**src/rtl/dual_rail_expect_sink_pkg.sv**
```systemverilog
// Shared definitions for the dual-rail channel sink (and its matching source).
//   state_e  : handshake FSM states
//   RAIL_0/1 : token values carried by rail d0 / rail d1
//   E_ACTIVE : asserted level of the channel enable/acknowledge
package dual_rail_expect_sink_pkg;

  typedef enum logic [0:0] {
    StWaitNeutral = 1'b0,
    StReady       = 1'b1
  } state_e;

  localparam logic RAIL_0   = 1'b0;
  localparam logic RAIL_1   = 1'b1;
  localparam logic E_ACTIVE = 1'b1;

  // Saturating increment used by error counters of any width up to 32 bits.
  function automatic logic [31:0] sat_inc(input logic [31:0] val, input logic [31:0] max);
    return (val >= max) ? max : val + 32'd1;
  endfunction

endpackage

```
**src/rtl/dual_rail_expect_sink_if.sv**
```systemverilog
// 1-of-2 dual-rail four-phase channel.
//   d0, d1 : data rails (one-hot when valid, both low when neutral)
//   e      : enable/acknowledge from the sink, high = ready for data
// master = token source (prsim side), slave = token sink.
interface dual_rail_expect_sink_if;
  logic d0;
  logic d1;
  logic e;

  modport master (output d0, output d1, input e);
  modport slave  (input d0, input d1, output e);
endinterface

```
**src/rtl/dual_rail_expect_sink_sync2.sv**
```systemverilog
// Two-flop synchroniser for one asynchronous rail.
//   clk   : destination clock
//   reset : synchronous active-high clear of both flops
//   d     : asynchronous input
//   q     : synchronised output, two edges behind d
module dual_rail_expect_sink_sync2 (
  input  logic clk,
  input  logic reset,
  input  logic d,
  output logic q
);

  logic meta_q;
  logic sync_q;

  always_ff @(posedge clk) begin
    if (reset) begin
      meta_q <= 1'b0;
      sync_q <= 1'b0;
    end else begin
      meta_q <= d;
      sync_q <= meta_q;
    end
  end

  assign q = sync_q;

endmodule

```
**src/rtl/dual_rail_expect_sink.sv**
```systemverilog
// Clocked sink for a 1-of-2 dual-rail four-phase channel. Acknowledges each
// token, compares it against EXPECT_SEQ and reports mismatches and protocol
// violations.
//   clk, reset : clock and synchronous active-high reset
//   ch         : dual-rail channel (slave side: d0/d1 in, e out)
//   stall      : holds off re-raising e while waiting for neutral
//   tok_valid  : one-cycle pulse per accepted token
//   tok_data   : value of the last accepted token
//   mismatch   : one-cycle pulse with tok_valid when token != expected
//   err_count  : saturating mismatch count
//   seq_idx    : index of the next expected token
//   done       : one-shot mode, all SEQ_LEN tokens received
//   overrun    : sticky, token received after done
//   proto_err  : sticky, both rails seen high together
module dual_rail_expect_sink
  import dual_rail_expect_sink_pkg::*;
#(
  parameter int unsigned SEQ_LEN    = 6,
  parameter logic [31:0] EXPECT_SEQ = 32'b000110,
  parameter bit          LOOP       = 1'b1,
  parameter int unsigned ERR_W      = 8
) (
  input  logic                 clk,
  input  logic                 reset,
  dual_rail_expect_sink_if.slave ch,
  input  logic                 stall,
  output logic                 tok_valid,
  output logic                 tok_data,
  output logic                 mismatch,
  output logic [ERR_W-1:0]     err_count,
  output logic [4:0]           seq_idx,
  output logic                 done,
  output logic                 overrun,
  output logic                 proto_err
);

  // Index is one bit wider than the port so one-shot mode can park at
  // SEQ_LEN == 32; in that corner seq_idx reads 0 and done disambiguates.
  localparam logic [5:0]       LAST_IDX = 6'(SEQ_LEN - 1);
  localparam logic [ERR_W-1:0] ERR_MAX  = '1;

  logic s0;
  logic s1;

  dual_rail_expect_sink_sync2 u_sync_d0 (
    .clk   (clk),
    .reset (reset),
    .d     (ch.d0),
    .q     (s0)
  );

  dual_rail_expect_sink_sync2 u_sync_d1 (
    .clk   (clk),
    .reset (reset),
    .d     (ch.d1),
    .q     (s1)
  );

  // Reset clears the synchronisers, so their zeros are not a real view of
  // the rails until two edges have refilled them. Without this hold-off a
  // reset during a token (rail still high) would raise e straight away.
  logic [1:0] fill_q, fill_d;
  logic       sync_ok;

  state_e             state_q, state_d;
  logic               tok_valid_q, tok_valid_d;
  logic               tok_data_q, tok_data_d;
  logic               mismatch_q, mismatch_d;
  logic [ERR_W-1:0]   err_q, err_d;
  logic [5:0]         idx_q, idx_d;
  logic               done_q, done_d;
  logic               overrun_q, overrun_d;
  logic               proto_q, proto_d;

  assign sync_ok = (fill_q == 2'd2);
  assign fill_d  = sync_ok ? fill_q : fill_q + 2'd1;

  always_comb begin
    state_d     = state_q;
    tok_valid_d = 1'b0;
    tok_data_d  = tok_data_q;
    mismatch_d  = 1'b0;
    err_d       = err_q;
    idx_d       = idx_q;
    done_d      = done_q;
    overrun_d   = overrun_q;
    proto_d     = proto_q;

    unique case (state_q)
      StWaitNeutral: begin
        if (sync_ok && !s0 && !s1 && !stall) begin
          state_d = StReady;
        end
      end
      StReady: begin
        if (s0 && s1) begin
          proto_d = 1'b1;
          state_d = StWaitNeutral;
        end else if (s0 ^ s1) begin
          state_d     = StWaitNeutral;
          tok_valid_d = 1'b1;
          tok_data_d  = s1 ? RAIL_1 : RAIL_0;
          if (done_q) begin
            // Past the end of a one-shot sequence: acknowledge, never compare.
            overrun_d = 1'b1;
          end else begin
            mismatch_d = (s1 != EXPECT_SEQ[idx_q[4:0]]);
            if (mismatch_d && (err_q != ERR_MAX)) begin
              err_d = err_q + ERR_W'(1);
            end
            if (LOOP) begin
              idx_d = (idx_q == LAST_IDX) ? 6'd0 : idx_q + 6'd1;
            end else begin
              idx_d = idx_q + 6'd1;
              if (idx_q == LAST_IDX) begin
                done_d = 1'b1;
              end
            end
          end
        end
      end
      default: state_d = StWaitNeutral;
    endcase
  end

  always_ff @(posedge clk) begin
    if (reset) begin
      fill_q      <= 2'd0;
      state_q     <= StWaitNeutral;
      tok_valid_q <= 1'b0;
      tok_data_q  <= 1'b0;
      mismatch_q  <= 1'b0;
      err_q       <= '0;
      idx_q       <= 6'd0;
      done_q      <= 1'b0;
      overrun_q   <= 1'b0;
      proto_q     <= 1'b0;
    end else begin
      fill_q      <= fill_d;
      state_q     <= state_d;
      tok_valid_q <= tok_valid_d;
      tok_data_q  <= tok_data_d;
      mismatch_q  <= mismatch_d;
      err_q       <= err_d;
      idx_q       <= idx_d;
      done_q      <= done_d;
      overrun_q   <= overrun_d;
      proto_q     <= proto_d;
    end
  end

  // e is a pure function of the registered state, so it is glitch-free.
  assign ch.e      = (state_q == StReady) ? E_ACTIVE : ~E_ACTIVE;
  assign tok_valid = tok_valid_q;
  assign tok_data  = tok_data_q;
  assign mismatch  = mismatch_q;
  assign err_count = err_q;
  assign seq_idx   = idx_q[4:0];
  assign done      = done_q;
  assign overrun   = overrun_q;
  assign proto_err = proto_q;

endmodule

```
**src/flat_wrapper.sv**
```systemverilog
// flat-port wrapper written by rule: the top's interface ports become plain ports
module dual_rail_expect_sink_flat import dual_rail_expect_sink_pkg::*;
#(
  parameter int unsigned SEQ_LEN    = 6,
  parameter logic [31:0] EXPECT_SEQ = 32'b000110,
  parameter bit          LOOP       = 1'b1,
  parameter int unsigned ERR_W      = 8
)
  (clk, reset, stall, tok_valid, tok_data, mismatch, err_count, seq_idx, done, overrun, proto_err, ch_d0, ch_d1, ch_e);
  dual_rail_expect_sink_if ch_i ();
  input  logic clk;
  input  logic reset;
  input  logic stall;
  output logic tok_valid;
  output logic tok_data;
  output logic mismatch;
  output logic [ERR_W-1:0] err_count;
  output logic [4:0] seq_idx;
  output logic done;
  output logic overrun;
  output logic proto_err;
  input wire logic [$bits(ch_i.d0)-1:0] ch_d0;
  input wire logic [$bits(ch_i.d1)-1:0] ch_d1;
  output wire logic [$bits(ch_i.e)-1:0] ch_e;
  assign ch_i.d0 = ch_d0;
  assign ch_i.d1 = ch_d1;
  assign ch_e = ch_i.e;
  dual_rail_expect_sink #(.SEQ_LEN(SEQ_LEN), .EXPECT_SEQ(EXPECT_SEQ), .LOOP(LOOP), .ERR_W(ERR_W)) u_core (.clk(clk), .reset(reset), .ch(ch_i), .stall(stall), .tok_valid(tok_valid), .tok_data(tok_data), .mismatch(mismatch), .err_count(err_count), .seq_idx(seq_idx), .done(done), .overrun(overrun), .proto_err(proto_err));
endmodule
```
**config.mk**
```make
export PLATFORM = ihp-sg13g2
export DESIGN_NAME = dual_rail_expect_sink_flat
export DESIGN_NICKNAME = d
export VERILOG_FILES = /design/src/rtl/dual_rail_expect_sink_pkg.sv /design/src/rtl/dual_rail_expect_sink_if.sv /design/src/rtl/dual_rail_expect_sink_sync2.sv /design/src/rtl/dual_rail_expect_sink.sv /design/src/flat_wrapper.sv
export SDC_FILE = /design/constraint.sdc
export NUM_CORES = 1
export LEC_CHECK = 0
export BUFFER_PORTS_ARGS = -buffer_cell sg13g2_buf_2
export CELL_PAD_IN_SITES_DETAIL_PLACEMENT = 1
export CELL_PAD_IN_SITES_GLOBAL_PLACEMENT = 1
export CORE_MARGIN = 35
export CORE_UTILIZATION = 38
export DETAILED_ROUTE_END_ITERATION = 7
export GPL_TIMING_DRIVEN = 0
export PLACE_DENSITY = 0.84
export RECOVER_POWER = 50
export SYNTH_ARGS = -nofsm -noshare
export SYNTH_HDL_FRONTEND = slang
export SYNTH_HIERARCHICAL = 1
export SYNTH_SLANG_ARGS = --single-unit
export TNS_END_PERCENT = 100
```
**constraint.sdc**
```tcl
create_clock -name clk -period 1 [get_ports clk]
set_input_delay 0.1 -clock clk [delete_from_list [all_inputs] [get_ports clk]]
set_output_delay 0.1 -clock clk [all_outputs]
set_load 0.005 [all_outputs]
```
---- Word-level counts from Yosys, hierarchy flattened ----
Memories as Yosys holds them, arrays and structs flattened. A register that Yosys moved wholly into a read port is not among the register bits.
Cells that the tools add are included.
operators by class
  add/subtract/negate cells ............... 3
  $lt $le $gt $ge ......................... 1
  eq/ne operators ......................... 4
  muxes and demuxes ....................... 11
  bitwise gates (word level) .............. 4
  reductions and logical operators ........ 13
operators with widths
  operator                                                     number
  2-to-1 mux 5 bit                                             2
  adder 8 x 1 -> 8 bit (second input constant)                 1
  != test 8 bit (second input constant)                        1
  2-to-1 mux 1 bit                                             7
  adder 6 x 1 -> 6 bit (second input constant)                 1
  == test 6 x 3 -> 1 bit (second input constant)               1
  less-than comparator 5 x 6 -> 1 bit (second input constant)  1
  2-to-1 mux 6 bit                                             1
  logical AND 1 bit                                            5
  AND reduction 4 bit                                          1
  OR reduction 4 bit                                           1
  zero test 1 bit                                              3
  NOT 1 bit                                                    3
  AND reduction 3 bit                                          1
  OR reduction 3 bit                                           1
  adder 2 x 1 -> 2 bit (second input constant)                 1
  == test 2 bit (second input constant)                        1
  one-hot mux 1 bit (2 select lines)                           1
  AND reduction 2 bit                                          1
  != test 1 bit                                                1
  XOR 1 bit                                                    1
word-level totals
  register bits ........................... 25
  memory bits (read-only) ................. 32
  input bits .............................. 5
  output and inout bits ................... 20
  word-level logic and storage cells ...... 49
  memories ................................ 1
memory list
  name              depth  bits a word  rd ports  clocked after memory_dff  write ports  RTL line                      text
  (name not given)  32     1            1         1                         0            dual_rail_expect_sink.sv:107  mismatch_d = (s1 != EXPECT_SEQ[idx_q[4:0]]);

---- Logic depth before layout (Yosys ltp) ----
Gate-level depths: netlist of the first run.
  depth in word-level cells ............... 6
  depth in mapped cells ................... 6
  mapped depth without buffers ............ 5

---- Hierarchy ----
Netlist of the first run, hierarchy kept.
by module, submodules not included
  module                       instances  cells each  area an instance (um^2)  seq. area each (um^2)
  dual_rail_expect_sink        1          126         2061.2                   1077.8
  dual_rail_expect_sink_sync2  2          5           123.4                    98.0

---- Least setup slack after synthesis of the first run ----
OpenSTA, ideal clock, no wires.
  path kind ............................... reg2reg
  from .................................... reg u_core.u_sync_d1.sync_q, in the netlist u_core/u_sync_d1/q
  to ...................................... reg u_core.idx_q[5]
  library setup time ...................... 122 ps
  arrival time ............................ 833 ps
  required time ........................... 878 ps
  path slack .............................. 45 ps
  cell stages (with the launch flop) ...... 7
  buffers on the path ..................... 1
  period minus slack after synthesis ...... 955 ps
  path through ............................ dfrbpq_1 > xor2_1 > and2_1 > buf_4 > nand4_1 > xor2_1 > nor2_1
on the way
  word-level cells in the longest chain between the ends .. 3
  elaborated cells on any way between the ends .. 4
  classes of those cells .................. 2 x bitwise; 2 x reduce/logical
RTL lines
  element                          RTL line                           text
  start: declaration               dual_rail_expect_sink_sync2.sv:14  logic sync_q;
  start signal: assignment         dual_rail_expect_sink_sync2.sv:22  sync_q <= meta_q;
  logical AND 1 bit                dual_rail_expect_sink.sv:96        if (s0 && s1) begin
  NOT 1 bit (no line)              -
  AND reduction 3 bit (no line) *  -
  end signal: assignment           dual_rail_expect_sink.sv:145       idx_q <= idx_d;
  end: declaration                 dual_rail_expect_sink.sv:70        logic [5:0] idx_q, idx_d;
Mark *: on every way between the ends. The rest lies on a longest branch, timed or not.
A chain may end at the register's enable or synchronous reset.

---- Worst setup path in the final report of the first run ----
  from .................................... reg u_core.u_sync_d1.sync_q, in the netlist u_core/u_sync_d1/q
  to ...................................... reg u_core.err_q[2], in the netlist u_core/err_count[2]
on the way
  word-level cells in the longest chain between the ends .. 3
  elaborated cells on any way between the ends .. 6
  classes of those cells .................. 1 x eq/ne; 2 x bitwise; 3 x reduce/logical
RTL lines
  element                                                    RTL line                                                   text
  != test 1 bit / logical AND 1 bit (equally long branches)  dual_rail_expect_sink.sv:107, dual_rail_expect_sink.sv:96
  logical AND 1 bit / NOT 1 bit (equally long branches)      -
  AND reduction 4 bit (no line) *                            -
  end signal: assignment                                     dual_rail_expect_sink.sv:144                               err_q <= err_d;
  end: declaration                                           dual_rail_expect_sink.sv:69                                logic [ERR_W-1:0] err_q, err_d;
Marked as above.

==> metrics.cfg, run 1 <==
[outcome]
status=finished, violations left
violations=negative setup slack

[floorplanning]
dieArea_um2=21900
core_um2=5580
die_x_um=148
die_height_um=148
nWellTaps=0
pin_count=25
start_util=0.413
core.rowCount=19

[route]
postRouteWirelength_um=5270
post_drt_wl_per_cell_um=24.9
vias=1118
drc=0
metal3_length_um=2170
metal4WireLength_um=70
dr.pass1.iters=4
drtAntennaViolNets=0
first_iter_violations=40
drt-metal2-wl_um=3030
viasPerCell=5.27

[synthesis]
ys_types=28
synth_area_um2=2310
synth.avg_cell_area_um2=17.0
ys_seq_elements=26
syn-instance-count=136
ys_warn_count=6
ys_seq_area_frac=0.552

[global_route]
grt_max_degree=9
track_usage=0.0319
antenna_found_initial=0
grt-ovfl-total=0
grt_pass1_wl_um=7790
grt_pass1_vias=1132

[pwr]
p_switching_w=0.000306
p_int_w=0.00167
clkPwrFrac=0.218
combPwrFrac=0.050
p_seq_frac=0.732
p_per_area_nw_per_um2=655
leakage_nw=153
swShare=0.155
ir_drop_mv=6.52

[cells_and_area]
area_delta_synth_final_pct=30.9
num-nets-final=217
diodes=0
fin_cells=212
fillers=396
design_area_um2=3020
drive_gt1_frac=0.175

[timing]
fin_crit_sh=1.14
drv_fanout=0
rsz0062_at_grt=true
final.setup.worst_slack_ns=-0.140
setup_viol=13
fin_worst_skew_ns=0.00797
max_freq_ghz=0.877
slew_headroom=0.919
fin_crit_ns=1.14
tightest_slew_ns=0.203
finalHoldViolCount=0
maxSlewViolCount=0
fin_hold_ws_ns=0.0458

[clock_tree]
h-tree-depth=2
numCtsBuffers=5
holdBufCountCts=0
clkSinkCount=26
clock_latency_ns=0.20
clk_path_buf_depth=2
ctsRootBufferMaster=buf_4
cts_tree=done
clk_pin_slew_worst_paths_ns=0.05

[worst_setup_path]
critical_path_required_ns=1.07
cp_max_fo=4
cp-start-kind=flip-flop
reg2regPathDepth=8
arrival_ns=1.21
critPathKind=reg2reg
end_kind=flip-flop

[placed_design]
placed_cell_area_um2=2730
dp_hpwl_um=3940
io_buffers=22
dpl.cell_count=189
routabilityCongestion=0.490

[flow_run]
max_cap_violations=0

[min_path]
hold_path.class=in2reg
hold_depth=2

-- cells in the final DEF (no fill, tap or decap), drive strengths merged --
| master | instances |
|---|---|
| nand3b | 1 |
| mux2 | 1 |
| xnor2 | 2 |
| and3 | 3 |
| dfrbpq | 26 |
| and4 | 1 |
| tiehi | 26 |
| nor2b | 4 |
| or4 | 1 |
| xor2 | 6 |
| a221oi | 1 |
| nand2 | 8 |
| nor3 | 8 |
| inv | 5 |
| buf | 61 |
| or3 | 3 |
| nand4 | 2 |
| nand3 | 9 |
| o21ai | 5 |
| nor4 | 3 |
| a21oi | 11 |
| and2 | 4 |
| tielo | 2 |
| nor2 | 13 |
| nand2b | 6 |
-- power by group through the flow --
stage          sequential, W  clock [W]  combinational (W)
2_1_floorplan        0.00147          0          0.0000503
3_3_place_gp         0.00147          0          0.0000701
3_5_place_dp         0.00147          0          0.0000789
4_1_cts              0.00145   0.000439          0.0000916
5_1_grt              0.00145   0.000465           0.000110
6_report             0.00145   0.000430          0.0000989
-- stage by stage --
stage	setup TNS (ns)	total power, W	utilization	setup WS [ns]
floorplan	0	0.00152	-	0.0449
CTS	-0.0925	0.00198	0.536	-0.0374
finish	-1.15	0.00198	0.541	-0.140
global placement	-0.229	0.00154	0.480	-0.0394
global route	-2.13	0.00202	0.541	-0.214
detailed placement	-1.61	0.00155	0.489	-0.245
-- final cells by class --
class                   count  area (um2)  area share
multi-input cells          92         936       0.310
clock inverters             2        10.9     0.00360
tie cells                  28         203      0.0673
repair buffers             46         428       0.142
inverters                   3        16.3     0.00541
flip-flops and latches     26        1280       0.423
clock buffers               5        72.6      0.0240
plain buffers              10        74.4      0.0246
-- critical path: stages, from the launching register on --
cell      delay, ns
dfrbpq_2       0.20
buf_2          0.08
nand3b_1       0.12
o21ai_1        0.08
buf_2          0.12
buf_1          0.08
nand2_1        0.09
or3_1          0.17
a21oi_1        0.06
-- layer usage --
layer | vias to the layer above | GRT usage | share of wire
Metal2 | 498 | 0.0847 | 0.57
Metal4 | 0 | 0 | 0.013
Metal1 | 603 | - | -
Metal5 | - | 0 | 0
Metal3 | 17 | 0.0470 | 0.41
-- cells in the mapped netlist (all sizes together) --
library cell   n  share of area
or4            1         0.0063
nand4          2         0.0094
dfrbpq        26           0.55
o21ai          5          0.020
nor4           3          0.014
a21oi         11          0.043
and3           3          0.017
nand2b         6          0.024
and2           4          0.016
nor2b          4          0.016
tiehi          3         0.0094
nand2          8          0.025
xnor2          2          0.013
buf           11          0.039
nor2          13          0.041
inv            3         0.0071
a221oi         1         0.0063
and4           1         0.0063
xor2           6          0.038
nand3b         1         0.0055
or3            3          0.017
mux2           1         0.0079
nand3          9          0.035
tielo          1         0.0031
nor3           8          0.031
-- path summary, 6_finish.rpt --
| kind | to | from | slack (ns) |
|---|---|---|---|
| max | u_core/err_count[2] | u_core/u_sync_d1/q | -0.14 |
| min | u_core/u_sync_d1/meta_q | ch_d1 | 0.05 |
| max reg2reg | u_core/err_count[2] | u_core/u_sync_d1/q | -0.14 |
| min reg2reg | u_core/u_sync_d0/q | u_core/u_sync_d0/meta_q | 0.27 |
-- sequential cells by signal, summed over array words and instances, names as in the netlist, named ones only --
name	cells
u_core/err_count	8
u_core/fill_q	2
u_core/idx_q	6
u_core/mismatch	1
u_core/proto_err	1
u_core/state_q	1
u_core/tok_data	1
u_core/tok_valid	1
u_core/u_sync_d0/meta_q	1
u_core/u_sync_d0/q	1
u_core/u_sync_d1/meta_q	1
u_core/u_sync_d1/q	1
-- cell families (layout without fill, tap and decap cells) --
group / count (synthesis) / in the layout / share of synthesized area
multiplexers: 1 / 1 / 0.00786
AO/OA/AOI/OAI: 17 / 17 / 0.0692
buffers and inverters: 14 / 66 / 0.0456
AND/OR/NAND/NOR: 66 / 66 / 0.263
other: 4 / 28 / 0.0126
flip-flops: 26 / 26 / 0.552
XOR/XNOR: 8 / 8 / 0.0503
-- what timing repair did --
item,CTS,global route
gates resized for setup,21,3
setup buffers,12,5
endpoints found under the setup margin,14,11
cloned,0,0
pin swaps,13,6
Power figures use the tool's default switching activity.
==> run 2, diff against run 1 <==
--- a/config.mk
+++ b/config.mk
@@ -5,14 +5,14 @@
 export SDC_FILE = /design/constraint.sdc
 export NUM_CORES = 1
 export LEC_CHECK = 0
-export BUFFER_PORTS_ARGS = -buffer_cell sg13g2_buf_2
 export CELL_PAD_IN_SITES_DETAIL_PLACEMENT = 1
 export CELL_PAD_IN_SITES_GLOBAL_PLACEMENT = 1
 export CORE_MARGIN = 35
 export CORE_UTILIZATION = 38
 export DETAILED_ROUTE_END_ITERATION = 7
+export DONT_BUFFER_PORTS = 1
 export GPL_TIMING_DRIVEN = 0
-export PLACE_DENSITY = 0.84
+export PLACE_DENSITY = 0.78
 export RECOVER_POWER = 50
 export SYNTH_ARGS = -nofsm -noshare
 export SYNTH_HDL_FRONTEND = slang
==> run 2 against run 1 <==
The flow still finishes with violations (negative setup slack). Sequential power about the same. Power increased by 0.29%. Core utilization decreased by 1.7 points. Critical endpoint unchanged. Largest cell class unchanged. Highest routed layer unchanged.
==> metrics.cfg, run 2 (synthesis gave the netlist of run 1 again) <==
[flow_run]
max_cap_violations=0  ; unchanged

[worst_setup_path]
critical_path_required_ns=1.06  ; was 1.07 ns
cp-start-kind=flip-flop  ; unchanged
cp_max_fo=4  ; unchanged
reg2regPathDepth=6  ; was 8
regToRegSetupSlack_ns=-0.07  ; was -0.14 ns
arrival_ns=1.13  ; was 1.21 ns
critPathKind=reg2reg  ; unchanged
end_kind=flip-flop  ; unchanged

[timing]
slew_headroom=0.922  ; was 0.919
max_freq_ghz=0.934  ; was 0.877 GHz
setup_viol=4  ; was 13
finalHoldViolCount=0  ; unchanged
tightest_slew_ns=0.196  ; was 0.203 ns
fin_worst_skew_ns=0.00558  ; was 0.00797 ns
fin_crit_sh=1.07  ; was 1.14
maxSlewViolCount=0  ; unchanged
rsz0062_at_grt=true  ; unchanged
fin_setup_tns_ns=-0.134  ; was -1.15 ns
fin_crit_ns=1.07  ; was 1.14 ns
drv_fanout=0  ; unchanged
final.setup.worst_slack_ns=-0.0706  ; was -0.140 ns
fin_hold_ws_ns=0.0257  ; was 0.0458 ns

[clock_tree]
numCtsBuffers=5  ; unchanged
clk_path_buf_depth=2  ; unchanged
cts_tree=done  ; unchanged
h-tree-depth=2  ; unchanged
clk_pin_slew_worst_paths_ns=0.05  ; about the same
ctsRootBufferMaster=buf_4  ; unchanged
clkSinkCount=26  ; unchanged
clock_latency_ns=0.20  ; about the same

[placed_design]
io_buffers=0  ; was 22
placed_cell_area_um2=2530  ; was 2730 um2
dp_hpwl_um=3680  ; was 3940 um
routabilityCongestion=0.491  ; was 0.490

[route]
drc=0  ; unchanged
top_layer_used=Metal4  ; unchanged
vias=1045  ; was 1118
drtAntennaViolNets=0  ; unchanged
drt-metal2-wl_um=2800  ; was 3030 um
first_iter_violations=67  ; was 40
metal4WireLength_um=82  ; was 70 um
viasPerCell=5.56  ; was 5.27
dr.pass1.iters=4  ; unchanged
metal3_length_um=2180  ; was 2170 um
post_drt_wl_per_cell_um=26.9  ; was 24.9 um
postRouteWirelength_um=5060  ; was 5270 um

[global_route]
grt_pass1_vias=1001  ; was 1132
antenna_found_initial=0  ; unchanged
grt_max_degree=9  ; unchanged
grt_pass1_wl_um=7270  ; was 7790 um
grt-ovfl-total=0  ; unchanged
track_usage=0.0306  ; was 0.0319

[cells_and_area]
fillers=384  ; was 396
design_area_um2=2920  ; was 3020 um2
multi_input_area_um2=958  ; was 936 um2
area_delta_synth_final_pct=26.7  ; was 30.9%
drive_gt1_frac=0.170  ; was 0.175
num-nets-final=193  ; was 217
largest_register_ffs=8  ; unchanged
layout_commonest_cell=tiehi  ; was buf_1
mostFrequentLayoutCells=tiehi, buf_1, dfrbpq_1  ; was buf_1, tiehi, dfrbpq_1
diodes=0  ; unchanged
final-seq-area_um2=1290  ; was 1280 um2

[min_path]
hold_depth=2  ; unchanged
hold_path.class=in2reg  ; unchanged

[floorplanning]
die_height_um=148  ; unchanged
nWellTaps=0  ; unchanged
pin_count=25  ; unchanged
core_um2=5580  ; unchanged
die_x_um=148  ; unchanged
start_util=0.413  ; unchanged
dieArea_um2=21900  ; unchanged
core.rowCount=19  ; unchanged

[pwr]
ir_drop_mv=3.06  ; was 6.52 mV
leakage_nw=161  ; was 153 nW
p_per_area_nw_per_um2=678  ; was 655 nW/um2

[outcome]
violations=negative setup slack  ; unchanged
status=finished, violations left  ; unchanged

[run 2: changes by cell type in the layout (fill, tap and decap cells not counted), moves of 2 or more]
cell / delta
dfrbpq_2: +6
dfrbpq_1: -6
buf_1: -14
nor3_2: +2
nor3_1: -2
dlygate4sd3_1: +3
buf_2: -15
[run 2: report_power, final]
group	switching (W)	internal, W	total [W]
Combinational	0.0000490	0.0000505	0.0000995
Sequential	0.0000163	0.00144	0.00145
Clock	0.000238	0.000191	0.000429
[run 2: per-stage QoR]
| step | power (W) | utilization | setup WS (ns) | std cells |
|---|---|---|---|---|
| 2_1_floorplan | 0.00152 | - | 0.0449 | 160 |
| 3_3_place_gp | 0.00153 | 0.444 | -0.0317 | 160 |
| 3_5_place_dp | 0.00154 | 0.452 | -0.311 | 166 |
| 4_1_cts | 0.00197 | 0.498 | -0.0102 | 180 |
| 5_1_grt | 0.00204 | 0.524 | -0.167 | 188 |
| 6_report | 0.00198 | 0.524 | -0.0706 | 188 |
[run 2: cell type report]
| class | instances | share of cell area |
|---|---|---|
| Sequential cell | 26 | 0.441 |
| Multi-Input combinational cell | 92 | 0.328 |
| Timing Repair Buffer | 22 | 0.0974 |
| Tie cell | 28 | 0.0695 |
| Buffer | 10 | 0.0304 |
| Clock buffer | 5 | 0.0248 |
| Inverter | 3 | 0.00558 |
| Clock inverter | 2 | 0.00372 |
[run 2: critical path, stage by stage (launching register included)]
cell and delay (ns):
dfrbpq_1 0.24, and4_1 0.22, nand3_1 0.14, nand3_1 0.08, buf_2 0.10, o21ai_1 0.07
a21oi_1 0.09
[run 2: timing repair]
item | CTS | global route
endpoints found under the setup margin | 15 | 11
hold buffers | 3 | 0
gates resized for setup | 22 | 11
pin swaps | 6 | 12
endpoints found under the hold margin | 5 | 0
setup buffers | 5 | 8
[run 2: metal layers]
metal | vias to the layer above | GRT usage
Metal1 | 553 | -
Metal2 | 475 | 0.0782
Metal3 | 17 | 0.0475
Metal4 | 0 | 0
Metal5 | - | 0
[run 2: final timing paths]
| kind | startpoint | end |
|---|---|---|
| worst max register to register | u_core/err_count[3] | u_core/err_count[2] |
| worst min-delay path | reset | u_core/err_count[7] |
| worst max-delay path | u_core/err_count[3] | u_core/err_count[2] |
| worst min register to register | u_core/u_sync_d1/meta_q | u_core/u_sync_d1/q |
==> run 3, diff against run 2 <==
--- a/config.mk
+++ b/config.mk
@@ -12,7 +12,7 @@
 export DETAILED_ROUTE_END_ITERATION = 7
 export DONT_BUFFER_PORTS = 1
 export GPL_TIMING_DRIVEN = 0
-export PLACE_DENSITY = 0.78
+export PLACE_DENSITY = 0.7
 export RECOVER_POWER = 50
 export SYNTH_ARGS = -nofsm -noshare
 export SYNTH_HDL_FRONTEND = slang
==> run 3 against run 2 <==
The flow still finishes with violations (negative setup slack). Cell count grew 7.4%. Global-route usage shrank 0.15 points. Register-to-register slack gained 0.03 ns. Combinational power grew 7%. Die area is the same. Count of clock-buffer cells in the layout is the same. Highest routed layer unchanged.
==> metrics.cfg, run 3 (synthesis gave the netlist of run 1 again) <==
[worst_setup_path]
reg2regPathDepth=6  ; unchanged
cpLargestDelayFamily=simple AND/OR/NAND/NOR gates  ; unchanged
slowest_stage=dfrbpq_2  ; was dfrbpq_1
cp_max_fo=5  ; was 4
critPathCapture=u_core/err_count[7]  ; was u_core/err_count[2]
r2r-start=u_core/err_count[2]  ; was u_core/err_count[3]
critical_path_required_ns=1.08  ; was 1.06 ns
cp_cell_sequence=and4_1, buf_1, nand3_1, buf_4, nor4_2, nand2b_1  ; was and4_1, nand3_1, nand3_1, buf_2, o21ai_1, a21oi_1
slowest_delay_ns=0.22  ; was 0.24 ns
cp-start-kind=flip-flop  ; unchanged
critPathKind=reg2reg  ; unchanged
arrival_ns=1.12  ; was 1.13 ns
regToRegSetupSlack_ns=-0.04  ; was -0.07 ns
cp.depth=6  ; unchanged
crit_buf_inv=2  ; was 1
end_kind=flip-flop  ; unchanged
r2r_end=u_core/err_count[7]  ; was u_core/err_count[2]
startpoint=u_core/err_count[2]  ; was u_core/err_count[3]

[route]
metal3_length_um=2380  ; was 2180 um
post_drt_wl_per_cell_um=25.7  ; was 26.9 um
metal4WireLength_um=36  ; was 82 um
dr.pass1.iters=4  ; unchanged
drt-metal2-wl_um=2760  ; was 2800 um
vias=1103  ; was 1045
viasPerCell=5.46  ; was 5.56
drc=0  ; unchanged
first_iter_violations=59  ; was 67
postRouteWirelength_um=5180  ; was 5060 um
drtAntennaViolNets=0  ; unchanged

[min_path]
hold_path.class=in2reg  ; unchanged

[clock_tree]
clkSinkCount=26  ; unchanged
ctsRootBufferMaster=buf_4  ; unchanged
h-tree-depth=2  ; unchanged
clk_pin_slew_worst_paths_ns=0.05  ; about the same
numCtsBuffers=5  ; unchanged
clk_path_buf_depth=2  ; unchanged
cts_tree=done  ; unchanged
clock_latency_ns=0.19  ; was 0.20 ns

[cells_and_area]
diodes=0  ; unchanged
mostFrequentLayoutCells=buf_1, tiehi, nor2_1, dfrbpq_1, dfrbpq_2  ; was tiehi, buf_1, dfrbpq_1
drive_gt1_frac=0.203  ; was 0.170
layout_commonest_cell=buf_1  ; was tiehi
largest_register_ffs=8  ; unchanged
area_delta_synth_final_pct=32.0  ; was 26.7%
post-route-util=0.545  ; was 0.524
num-nets-final=207  ; was 193

[floorplanning]
start_util=0.413  ; unchanged
die_x_um=148  ; unchanged
dieArea_um2=21900  ; unchanged
die_height_um=148  ; unchanged
pin_count=25  ; unchanged
core.rowCount=19  ; unchanged
nWellTaps=0  ; unchanged
core_um2=5580  ; unchanged

[timing]
fin_crit_sh=1.04  ; was 1.07
setup_viol=5  ; was 4
rsz0062_at_grt=true  ; unchanged
fin_setup_tns_ns=-0.101  ; was -0.134 ns
fin_crit_ns=1.04  ; was 1.07 ns
fin_worst_skew_ns=0.00562  ; was 0.00558 ns
finalHoldViolCount=0  ; unchanged
max_freq_ghz=0.962  ; was 0.934 GHz
tightest_slew_ns=0.232  ; was 0.196 ns
drv_fanout=0  ; unchanged
final.setup.worst_slack_ns=-0.0398  ; was -0.0706 ns
maxSlewViolCount=0  ; unchanged
slew_headroom=0.907  ; was 0.922

[pwr]
leakage_nw=156  ; was 161 nW
p_per_area_nw_per_um2=651  ; was 678 nW/um2
ir_drop_mv=4.70  ; was 3.06 mV
total_power_w=0.00198  ; about the same

[placed_design]
io_buffers=0  ; unchanged
place_ws_ns=-0.343  ; was -0.311 ns
dp_hpwl_um=3630  ; was 3680 um
routabilityCongestion=0.493  ; was 0.491

[global_route]
track_usage=0.0291  ; was 0.0306
antenna_found_initial=0  ; unchanged
grt_max_degree=9  ; unchanged
grt_pass1_vias=988  ; was 1001
grt_pass1_wl_um=7010  ; was 7270 um
grt-ovfl-total=0  ; unchanged

[outcome]
status=finished, violations left  ; unchanged
violations=negative setup slack  ; unchanged

[flow_run]
max_cap_violations=0  ; unchanged

## run 3: how the worst min path moves through the flow
stage                from                       to  slack [ns]  cells past startpoint
floorplan           reset  u_core/u_sync_d0/meta_q        0.15                      1
global placement    reset  u_core/u_sync_d1/meta_q        0.16                      1
detailed placement  reset  u_core/u_sync_d1/meta_q        0.16                      1
CTS                 reset                flip-flop        0.03                      3
global route        reset      u_core/err_count[7]        0.03                      2
finish              reset                flip-flop        0.04                      3
## run 3: metrics by stage
step	hold WS, ns	instances	area, um2
final	0.0384	202	3050
after global routing	0.0347	202	3050
after CTS	0.0341	178	2770
after detailed placement	0.160	166	2530
after global placement	0.160	160	2480
after floorplan	0.153	160	2480
## run 3: report_power, final
part / internal [W] / switching (W)
combinational: 0.0000527 / 0.0000534
clock: 0.000191 / 0.000233
sequential: 0.00144 / 0.0000143
total: 0.00168 / 0.000300
## run 3: what timing repair did
item	4_1_cts	5_1_grt
hold buffers	3	0
setup endpoints to repair	16	14
pin swaps	5	19
hold endpoints to repair	5	0
setup buffers	3	24
gates resized for setup	22	19
## run 3: layer usage
layer,global-route usage,part of all wire,vias to the layer above
Metal1,-,-,582
Metal2,0.0693,0.53,511
Metal3,0.0491,0.46,10
Metal4,0,0.0069,0
Metal5,0,0,-
## run 3: layout make-up
class                   count  area, um2
flip-flops and latches     26       1300
clock buffers               5       72.6
clock inverters             2       10.9
inverters                   3       16.3
multi-input cells          92        967
fillers                   375       2540
tie cells                  28        203
plain buffers              10       88.9
repair buffers             36        390
## run 3: worst register-to-register path, delay by kind of cell, from the launching register on
family,cells,stage delay [ns]
buffers and inverters,2,0.20
AND/OR/NAND/NOR,4,0.50
flip-flops,1,0.22
